[config.mk]
export PLATFORM = asap7
export DESIGN_NAME = prog_loader
export DESIGN_NICKNAME = d
export VERILOG_FILES = /design/src/rtl/prog_loader.sv
export SDC_FILE = /design/constraint.sdc
export NUM_CORES = 1
export LEC_CHECK = 0
export ABC_AREA = 1
export BUFFER_PORTS_ARGS = -buffer_cell BUFx2_ASAP7_75t_R
export CAP_MARGIN = 25
export CORE_ASPECT_RATIO = 1.5
export CORE_MARGIN = 1
export CORE_UTILIZATION = 57
export CORNER = TC
export CTS_CLUSTER_SIZE = 20
export DETAILED_ROUTE_END_ITERATION = 6
export GPL_TIMING_DRIVEN = 1
export PLACE_DENSITY = 0.89
export SLEW_MARGIN = 20
export SYNTH_ARGS = -nofsm -noshare
export SYNTH_HDL_FRONTEND = slang
export SYNTH_SLANG_ARGS = --single-unit
[constraint.sdc]
# times in ps, capacitances in fF
create_clock -name clk -period 530 [get_ports clk]
set_input_delay 106 -clock clk [delete_from_list [all_inputs] [get_ports clk]]
set_output_delay 106 -clock clk [all_outputs]
set_load 0.5 [all_outputs]
[src/rtl/prog_loader.sv]
// prog_loader: streams a host image into memory, optionally verifies a read-back checksum, then releases the core.
// Optional read-back verify is enabled by defining LOADER_VERIFY_EN.
module prog_loader #(
  parameter int ADDR_W = 16,
  parameter int DATA_W = 8
) (
  input  logic              clk,
  input  logic              reset_n,
  input  logic              start,
  input  logic [ADDR_W-1:0] base_addr,
  input  logic [ADDR_W-1:0] length,
  input  logic [DATA_W-1:0] s_data,
  input  logic              s_valid,
  output logic              s_ready,
  output logic [ADDR_W-1:0] mem_addr,
  output logic [DATA_W-1:0] mem_din,
  output logic              mem_we,
  input  logic [DATA_W-1:0] mem_dout,
  output logic              bus_own,
  output logic              core_reset_n,
  output logic              trigger_program,
  output logic              busy,
  output logic              done,
  output logic              err
);
  typedef enum logic [2:0] {IDLE, LOAD, VERIFY, RELEASE, DONE, ERROR} state_t;
  state_t state, state_nx;
  logic [ADDR_W-1:0] base_r, len_r, count, count_nx;
  logic trig_r, hs, go, last;
  assign go = start && (state == IDLE || state == DONE || state == ERROR);
  assign last = count == len_r;
  assign s_ready = state == LOAD && count < len_r;
  assign hs = s_valid && s_ready;
  assign mem_we = hs;
  assign mem_addr = base_r + count;
  assign mem_din = hs ? s_data : '0;
  assign bus_own = state == LOAD || state == VERIFY;
  assign core_reset_n = state == RELEASE || state == DONE;
  assign busy = state == LOAD || state == VERIFY || state == RELEASE;
  assign done = state == DONE;
  assign trigger_program = trig_r;
`ifdef LOADER_VERIFY_EN
  logic [DATA_W-1:0] sum, rsum, rsum_nx;
  // read data lags its address by one cycle, so count==0 has nothing to accumulate yet
  assign rsum_nx = rsum + ((state == VERIFY && count != '0) ? mem_dout : '0);
  assign err = state == ERROR;
  always_ff @(posedge clk or negedge reset_n)
    if (!reset_n) begin
      sum  <= '0;
      rsum <= '0;
    end else begin
      sum  <= go ? '0 : (hs ? sum + s_data : sum);
      rsum <= go ? '0 : rsum_nx;
    end
`else
  logic unused_dout;
  assign unused_dout = ^mem_dout;
  assign err = 1'b0;
`endif
  always_comb begin
    state_nx = state;
    count_nx = count;
    if (go) begin
      state_nx = LOAD;
      count_nx = '0;
    end else if (state == LOAD) begin
      count_nx = last ? '0 : count + ADDR_W'(hs);
`ifdef LOADER_VERIFY_EN
      state_nx = last ? VERIFY : LOAD;
`else
      state_nx = last ? RELEASE : LOAD;
`endif
`ifdef LOADER_VERIFY_EN
    end else if (state == VERIFY) begin
      count_nx = count + 1'b1;
      state_nx = !last ? VERIFY : (rsum_nx == sum ? RELEASE : ERROR);
`endif
    end else if (state == RELEASE) begin
      state_nx = DONE;
    end
  end
  always_ff @(posedge clk or negedge reset_n)
    if (!reset_n) begin
      state  <= IDLE;
      count  <= '0;
      base_r <= '0;
      len_r  <= '0;
      trig_r <= 1'b0;
    end else begin
      state  <= state_nx;
      count  <= count_nx;
      base_r <= go ? base_addr : base_r;
      len_r  <= go ? length : len_r;
      trig_r <= state == RELEASE;
    end
endmodule

==> results of run 1 <==
## registers in the layout, indices dropped and copies added, names as in the netlist
| name | flops |
|---|---|
| base_r | 16 |
| count | 16 |
| len_r | 16 |
| state | 3 |
| trigger_program | 1 |
## final timing paths
| check | endpoint |
|---|---|
| max | mem_addr[14] |
| min | len_r[15] |
| max reg2reg | count[4] |
| min reg2reg | count[10] |
| max in group asynchronous | state[2] |
| min in group asynchronous | base_r[8] |
## routing by layer
metal | global-route usage [%] | part of all wire (%)
M7 | 0 | 0
M6 | 0 | 0
M5 | 3.36 | 5.2
M4 | 2.07 | 7.7
M3 | 21.4 | 58
M2 | 15.6 | 29
## synthesized netlist by cell type (3+ instances only)
library cell	count	area share, %
NOR2x1	77	12
DFFASRHQNx1	52	35
AO21x1	51	8.0
INVx1	44	3.5
NAND2x1	32	5.0
XOR2x2	28	8.1
AOI21x1	23	4.8
AND2x2	21	3.3
OAI21x1	14	2.9
BUFx2	9	1.2
OA21x2	9	1.6
AND3x1	6	0.94
INVx2	6	0.63
BUFx6f	5	1.3
XNOR2x2	5	1.4
OR2x2	4	0.63
OR3x1	4	0.63
AO32x1	3	0.63
INVx3	3	0.39
NAND2x2	3	0.79
## layout make-up
class	instances	area (um2)
timing repair buffer	89	6.84
clock buffer	6	0.685
tap	88	2.57
multi-input combinational	300	31.8
tie	53	2.32
fill	490	29.0
sequential	52	19.7
clock inverter	2	0.175
inverter	53	2.49
## worst max-delay path, stage by stage, from the launching register on
cell	delay, ps
DFFASRHQNx1	67
NAND2x1	24
OA21x2	25
AO21x2	27
FAx1	20
INVx1	18
AO21x1	22
NAND2x1	13
OR3x1	37
AOI21x1	21
AOI211x1	26
OAI21x1	17
XOR2x2	28
BUFx3	17
## report_power, final
| group | switching, mW | internal [mW] |
|---|---|---|
| clock network | 0.0379 | 0.0253 |
| logic | 0.231 | 0.248 |
| registers | 0.0571 | 0.164 |
## cell families after synthesis
family | share of synthesized area [%]
adder cells (fa/ha/maj) | 0.733
flip-flops | 35.4
other | 0.157
buffers and inverters | 7.48
XOR/XNOR | 10.4
AO/OA/AOI/OAI | 19.4
AND/OR/NAND/NOR | 26.4
## per-stage QoR
stage                     instances  TNS, ps  cell area [um2]  hold slack (ps)  total power, mW
after floorplan                 475        0             57.9             68.9            0.599
after global placement          624        0             64.6             71.8            0.677
after detailed placement        624        0             64.6             73.0            0.686
after CTS                       638    -1.71             66.0             60.5            0.758
after global routing            643    -17.1             66.5             58.6            0.794
final                           643        0             66.5             61.2            0.764
## repair_timing
action                     CTS  global route
setup endpoints to repair    3            10
setup buffers                6             5
resized for setup            1             1
pin swaps                    0             6
==> flow_summary.ini, run 1 <==
[status]
status = completed

[synth]
syn_area_per_cell_um2 = 0.131
yosysSeqAreaShare_pct = 35.4
synth_seq_cells = 52
synth_cell_types = 38
synth_area_um2 = 55.7
async_reset_ff_share_pct = 100
synthFlopType = DFFASRHQNx1
ys_warn_count = 1
netlist_instances = 424

[job]
drv_cap = 0

[route]
drtIter0Drc = 44
vias = 3870
wl_per_cell_um = 1.52
first_pass_iters = 2
ant_nets = 0
wl_m2_um = 285
via_per_inst = 6.02
wl_um = 980
m4WireLength_um = 75
m3_length_um = 568
route.detailed.drc = 0

[floorplanning]
rows = 44
die_area_um2 = 142
fp.dieW_um = 10.1
start_util_pct = 58.3
die_h_um = 14.1
design.core.area_um2 = 95.6
ioPinCount = 84

[worst_setup_path]
reg2reg_slack_ps = 127
crit_path_end_kind = output port
start_kind = flop
cp.required_ps = 424
crit_start = base_r[2]
critical_path_class = reg -> out
reg2regPathDepth = 12
rr_startpoint = count[7]
crit_fanout = 3
cp.arrival_ps = 423

[timing]
worst_slew_pin_slew_ps = 229
skew_ps = 5.38
max_freq_ghz = 1.89
final-setup-viol-count = 0
rsz0062_at_grt = yes
hold_viol = 0
worst_slack_ps = 1.11
slew-limit-headroom_pct = 28.4
min_period_over_period_pct = 99.8
post-route-min-period_ps = 529
slew_viol_final = 0

[placement]
place_ws_ps = 42.7
hpwl_um = 785
place_congestion = 0.506
portBuffers = 74

[final_layout]
final_nets = 608
final_cell_mix = NOR2x1 (77), BUFx2 (73), DFFASRHQNx1 (52), TIEHIx1 (52), AO21x1 (50)
antennaDiodeCount = 0
drive_gt1_share_pct = 32.8
syn_to_final_growth_pct = 19.4
utilization_pct = 69.6
layout_commonest_cell = NOR2x1

[hold_path]
worstHoldStart = length[15]
hold_path.class = in -> reg
hold_depth = 2

[power]
leakagePower_nw = 47.7
powerDensity_nw_per_um2 = 11500
ir_drop_mv = 3.21

[cts]
cts_buffer_depth = 2
cts.sinks = 52
cts_buffers = 5
insertion_delay_ps = 60
clkTransAtPathRegs_ps = 31
cts_root_buffer = BUFx4
cts_hold_buf = 0
cts_tree = done
htree_levels = 2

[global_route]
grt_max_degree = 67
grtUsageTotal_pct = 8.86
grt_pass1_vias = 3839
gr-total-overflow = 0
grt_first_pass_wirelength_mm = 1.62
Note: power is estimated with default switching activity, not from simulation.
==> run 2: changes to the inputs <==
- PLACE_DENSITY: 0.89 -> 0.82
==> run 2 against run 1 <==
Compared with the run above: wire length down 0.71%; critical endpoint unchanged; sequential share of layout area shrank 0.24 points; utilization up 0.58 points; total power up 0.69%; critical path type unchanged; largest power group unchanged; non-clock buffer count up 6; critical path depth is the same; first-iteration DRC count is 32% higher.
==> flow_summary.ini, run 2 (synthesis gave the netlist of run 1 again) <==
[timing]
whs_ps = 62.1
hold_viol = 0
skew_ps = 5.72
slew_viol_final = 0
max_freq_ghz = 1.90
worst_slew_pin_slew_ps = 224
post-route-min-period_ps = 526
min_period_over_period_pct = 99.3
rsz0062_at_grt = yes
final-setup-viol-count = 0
slew-limit-headroom_pct = 30.1
worst_slack_ps = 3.87

[hold_path]
worstHoldStart = length[12]
hold_path.class = in -> reg

[floorplanning]
start_util_pct = 58.3
ioPinCount = 84
fp.dieW_um = 10.1
rows = 44
die_area_um2 = 142
design.core.area_um2 = 95.6
die_h_um = 14.1

[worst_setup_path]
cp.arrival_ps = 420
rr_startpoint = count[7]
crit_chain = NAND2x1, OA21x2, AO21x2, FAx1, INVx1, AO21x1, NAND2x1, OR3x1, AOI21x1, AOI211x1, OAI21x1, XOR2x2, BUFx3
cpMaxStageDelayCell = DFFASRHQNx1
critical_path_class = reg -> out
crit_fanout = 3
crit_start = count[2]
cp.required_ps = 424
critPathMaxStageDelay_ps = 67
crit_path_end_kind = output port
start_kind = flop
crit_path_frequent_cell = NAND2x1

[cts]
htree_levels = 2
cts_buffer_depth = 2
cts_tree = done
cts_root_buffer = BUFx4
insertion_delay_ps = 60
cts_buffers = 5
cts.sinks = 52
clkTransAtPathRegs_ps = 30

[route]
ant_nets = 0
wl_um = 973
vias = 3836
route.detailed.drc = 0
wl_per_cell_um = 1.50
first_pass_iters = 2
drtIter0Drc = 58
via_per_inst = 5.91

[status]
status = completed

[power]
p_clk_share_pct = 8.7
pwr-share-comb_pct = 62.5
powerDensity_nw_per_um2 = 11500
p_sw_share_pct = 42.0
seqPwrFrac_pct = 28.8
p_switching_uw = 323
leakagePower_nw = 48.8
intPower_uw = 446
ir_drop_mv = 3.09

[placement]
place_congestion = 0.513
hpwl_um = 764
portBuffers = 74
dp.cells = 623
place_ws_ps = 43.3

[global_route]
gr-total-overflow = 0
grt_max_degree = 67
grt_first_pass_wirelength_mm = 1.61
grt_pass1_vias = 3820
grtUsageTotal_pct = 8.77

[final_layout]
drive_gt1_share_pct = 33.5
final_nets = 614
antennaDiodeCount = 0
syn_to_final_growth_pct = 20.4
instances_no_fill = 649
top_regs = base_r (16), count (16), len_r (16)
final_cell_mix = NOR2x1 (77), BUFx2 (72), DFFASRHQNx1 (52), TIEHIx1 (52), AO21x1 (50)
layout_commonest_cell = NOR2x1

[job]
drv_cap = 0
## run 2: final timing paths
| kind | to | slack, ps | cells past startpoint |
|---|---|---|---|
| min in group asynchronous | base_r[0] | 89 | 1 |
| worst min register to register | count[10] | 71 | 1 |
| worst max register to register | count[6] | 81 | 11 |
| worst min-delay path | len_r[12] | 62 | 2 |
| max in group asynchronous | count[6] | 399 | 1 |
| worst max-delay path | mem_addr[14] | 4 | 13 |
## run 2: cell type report
cell class | instances | area (um2)
Multi-Input combinational cell | 300 | 31.8
Fill cell | 542 | 28.5
Sequential cell | 52 | 19.7
Timing Repair Buffer | 95 | 7.32
Tap cell | 88 | 2.57
Inverter | 53 | 2.49
Tie cell | 53 | 2.32
Clock buffer | 7 | 0.860
Clock inverter | 1 | 0.0729
## run 2: per-stage QoR
stage	TNS, ps	utilization [%]	area, um2	power [mW]
final	0	70.2	67.1	0.769
after global routing	-15.8	70.2	67.1	0.801
after CTS	0	69.2	66.1	0.759
after detailed placement	0	67.5	64.5	0.682
after global placement	0	67.5	64.5	0.675
after floorplan	0	-	57.9	0.599
## run 2: metal layers
metal	vias up	wire, um	track usage (%)
M2	2042	302	15.9
M5	0	54	3.45
M1	1546	-	-
M6	0	0	0
M7	-	0	0
M4	59	64	2.24
M3	189	552	20.6
## run 2: power groups by stage
stage,Clock [mW],Combinational [mW],Sequential [mW]
final,0.0673,0.480,0.221
after global routing,0.0708,0.505,0.226
after CTS,0.0681,0.469,0.222
after detailed placement,0,0.454,0.228
after global placement,0,0.448,0.227
after floorplan,0,0.380,0.218
## run 2: what timing repair did
action	CTS	global route
setup endpoints to repair	2	3
gates resized for setup	1	2
hold endpoints to repair	0	0
setup buffers	7	11
hold buffers	0	0
cloned	0	0
pin swaps	2	4
## run 2: worst max-delay path, delay by kind of cell (launching register included)
family	cells	cell delay, ps
AOI/OAI and AO/OA	6	136
xor gates and xnor gates	1	29
adders and majority gates	1	20
buffers and inverters	2	34
DFF	1	67
and+or+nand+nor	3	71
==> run 3: changes to the inputs <==
- CTS_BUF_LIST: not set -> BUFx16f_ASAP7_75t_R
==> run 3 against run 2 <==
Compared with the run above: via count shrank 1.9%; critical path type unchanged; combinational power shrank 3%; clock power grew 65%; design area shrank 0.33%; utilization shrank 0.23 points; count of clock-buffer cells in the layout shrank 2; sequential power is essentially flat; register-to-register slack gained 3 ps; flip-flop and latch count is the same; setup slack gained 15 ps; largest power group unchanged; die area is the same; non-clock buffer count shrank 12.
==> flow_summary.ini, run 3 (synthesis gave the netlist of run 1 again) <==
[timing]
final-setup-viol-count = 0
min_period_over_period_pct = 96.5
rsz0062_at_grt = no
setup_tns_ps = 0
slew_viol_final = 0
worst_slack_ps = 18.4
max_freq_ghz = 1.95
worst_slew_pin_slew_ps = 223
slew-limit-headroom_pct = 30.4
hold_viol = 0
post-route-min-period_ps = 512
skew_ps = 3.84

[worst_setup_path]
critical_path_class = reg -> out
cp.arrival_ps = 406
crit_chain = NAND2x1, OA21x2, AO21x2, FAx1, INVx1, AO21x1, NAND2x1, OR3x1, AOI21x1, AOI211x1, OAI21x1, XOR2x2, BUFx2
crit_start = count[2]
rr_startpoint = count[7]
crit_path_end_kind = output port
crit_path_frequent_cell = NAND2x1
crit_fanout = 3
critPathMaxStageDelay_ps = 62
cpMaxStageDelayCell = DFFASRHQNx1
start_kind = flop
cp.required_ps = 424

[global_route]
grt_first_pass_wirelength_mm = 1.61
grtUsageTotal_pct = 8.83
gr-total-overflow = 0
grt_max_degree = 67
grt_pass1_vias = 3820

[cts]
cts_buffers = 5
cts_tree = done
cts_buffer_depth = 2
clkTransAtPathRegs_ps = 13
insertion_delay_ps = 42
cts.sinks = 52
cts_root_buffer = BUFx16f
cts_hold_buf = 0
htree_levels = 2

[final_layout]
top_regs = base_r (16), count (16), len_r (16)
layout_commonest_cell = NOR2x1
syn_to_final_growth_pct = 20.0
antennaDiodeCount = 0
finalInstanceArea_um2 = 66.9
instances_no_fill = 637
final_nets = 602
utilization_pct = 70.0
drive_gt1_share_pct = 32.1
fill_cells = 540
final_cell_mix = NOR2x1 (77), BUFx2 (74), DFFASRHQNx1 (52), TIEHIx1 (52), AO21x1 (50)

[placement]
placed_area_um2 = 64.5
place_ws_ps = 43.3
dp.cells = 623
hpwl_um = 764
place_congestion = 0.513
portBuffers = 74

[route]
drtIter0Drc = 51
wl_per_cell_um = 1.50
route.detailed.drc = 0
wl_um = 955
vias = 3765
via_per_inst = 5.91
ant_nets = 0
first_pass_iters = 2

[floorplanning]
die_h_um = 14.1
start_util_pct = 58.3
fp.dieW_um = 10.1
design.core.area_um2 = 95.6
die_area_um2 = 142
ioPinCount = 84
rows = 44

[status]
status = completed

[power]
ir_drop_mv = 3.55
powerDensity_nw_per_um2 = 12000
leakagePower_nw = 48.3

[hold_path]
hold_path.class = reg -> reg
worstHoldStart = count[10]

[job]
drv_cap = 0
run 3: changes by cell type in the layout (fill, tap and decap cells not counted):
| cell | previous run | this run |
|---|---|---|
| BUFx16f | 0 | 5 |
| BUFx4 | 5 | 0 |
| BUFx2 | 72 | 74 |
| BUFx8 | 2 | 0 |
| INVx2 | 6 | 8 |
| BUFx3 | 22 | 8 |
run 3: per-stage QoR:
stage	total power, mW	hold slack [ps]
floorplan	0.599	68.9
global placement	0.675	72.4
detailed placement	0.682	72.6
CTS	0.801	72.3
global route	0.834	76.0
finish	0.801	71.7
run 3: repair_timing:
item	in CTS	in global routing
setup buffers	4	2
endpoints found under the setup margin	1	1
gates resized for setup	0	1
gates cloned	0	0
run 3: final timing paths:
path / to / slack, ps / cells past startpoint
worst max-delay path: mem_addr[14] / 18 / 13
worst min-delay path: count[10] / 72 / 1
worst max register to register: count[14] / 84 / 11
worst min register to register: count[10] / 72 / 1
max in group asynchronous: base_r[8] / 379 / 1
min in group asynchronous: base_r[0] / 108 / 1
run 3: final cells by class:
type                            instances  area [um2]  area share (%)
Multi-Input combinational cell        300        31.8            47.5
Sequential cell                        52        19.7            29.5
Timing Repair Buffer                   83        6.24            9.33
Tap cell                               88        2.57            3.84
Inverter                               53        2.49            3.73
Tie cell                               53        2.32            3.47
Clock buffer                            5        1.60            2.40
Clock inverter                          3       0.190           0.283
run 3: worst max-delay path: cells and delay by family (launching register included):
kind                       cells  cell delay (ps)
DFF                            1               62
AOI/OAI and AO/OA              6              139
xor gates and xnor gates       1               29
and+or+nand+nor                3               73
adders and majority gates      1               21
buffers and inverters          2               37
run 3: report_power, final:
| group | total [mW] | internal [mW] | switching [mW] |
|---|---|---|---|
| clock network | 0.111 | 0.0669 | 0.0441 |
| registers | 0.224 | 0.166 | 0.0576 |
| logic | 0.467 | 0.241 | 0.226 |
| total | 0.801 | 0.474 | 0.327 |
run 3: metal layers:
layer  global-route usage [%]  up-vias  share of wire (%)  wire (um)
M1                          -     1520                  -          -
M2                       16.0     2015                 31        299
M3                       20.5      170                 56        539
M4                       2.33       60                6.2         59
M5                       3.80        0                5.9         56
M6                          0        0                  0          0
M7                          0        -                  0          0
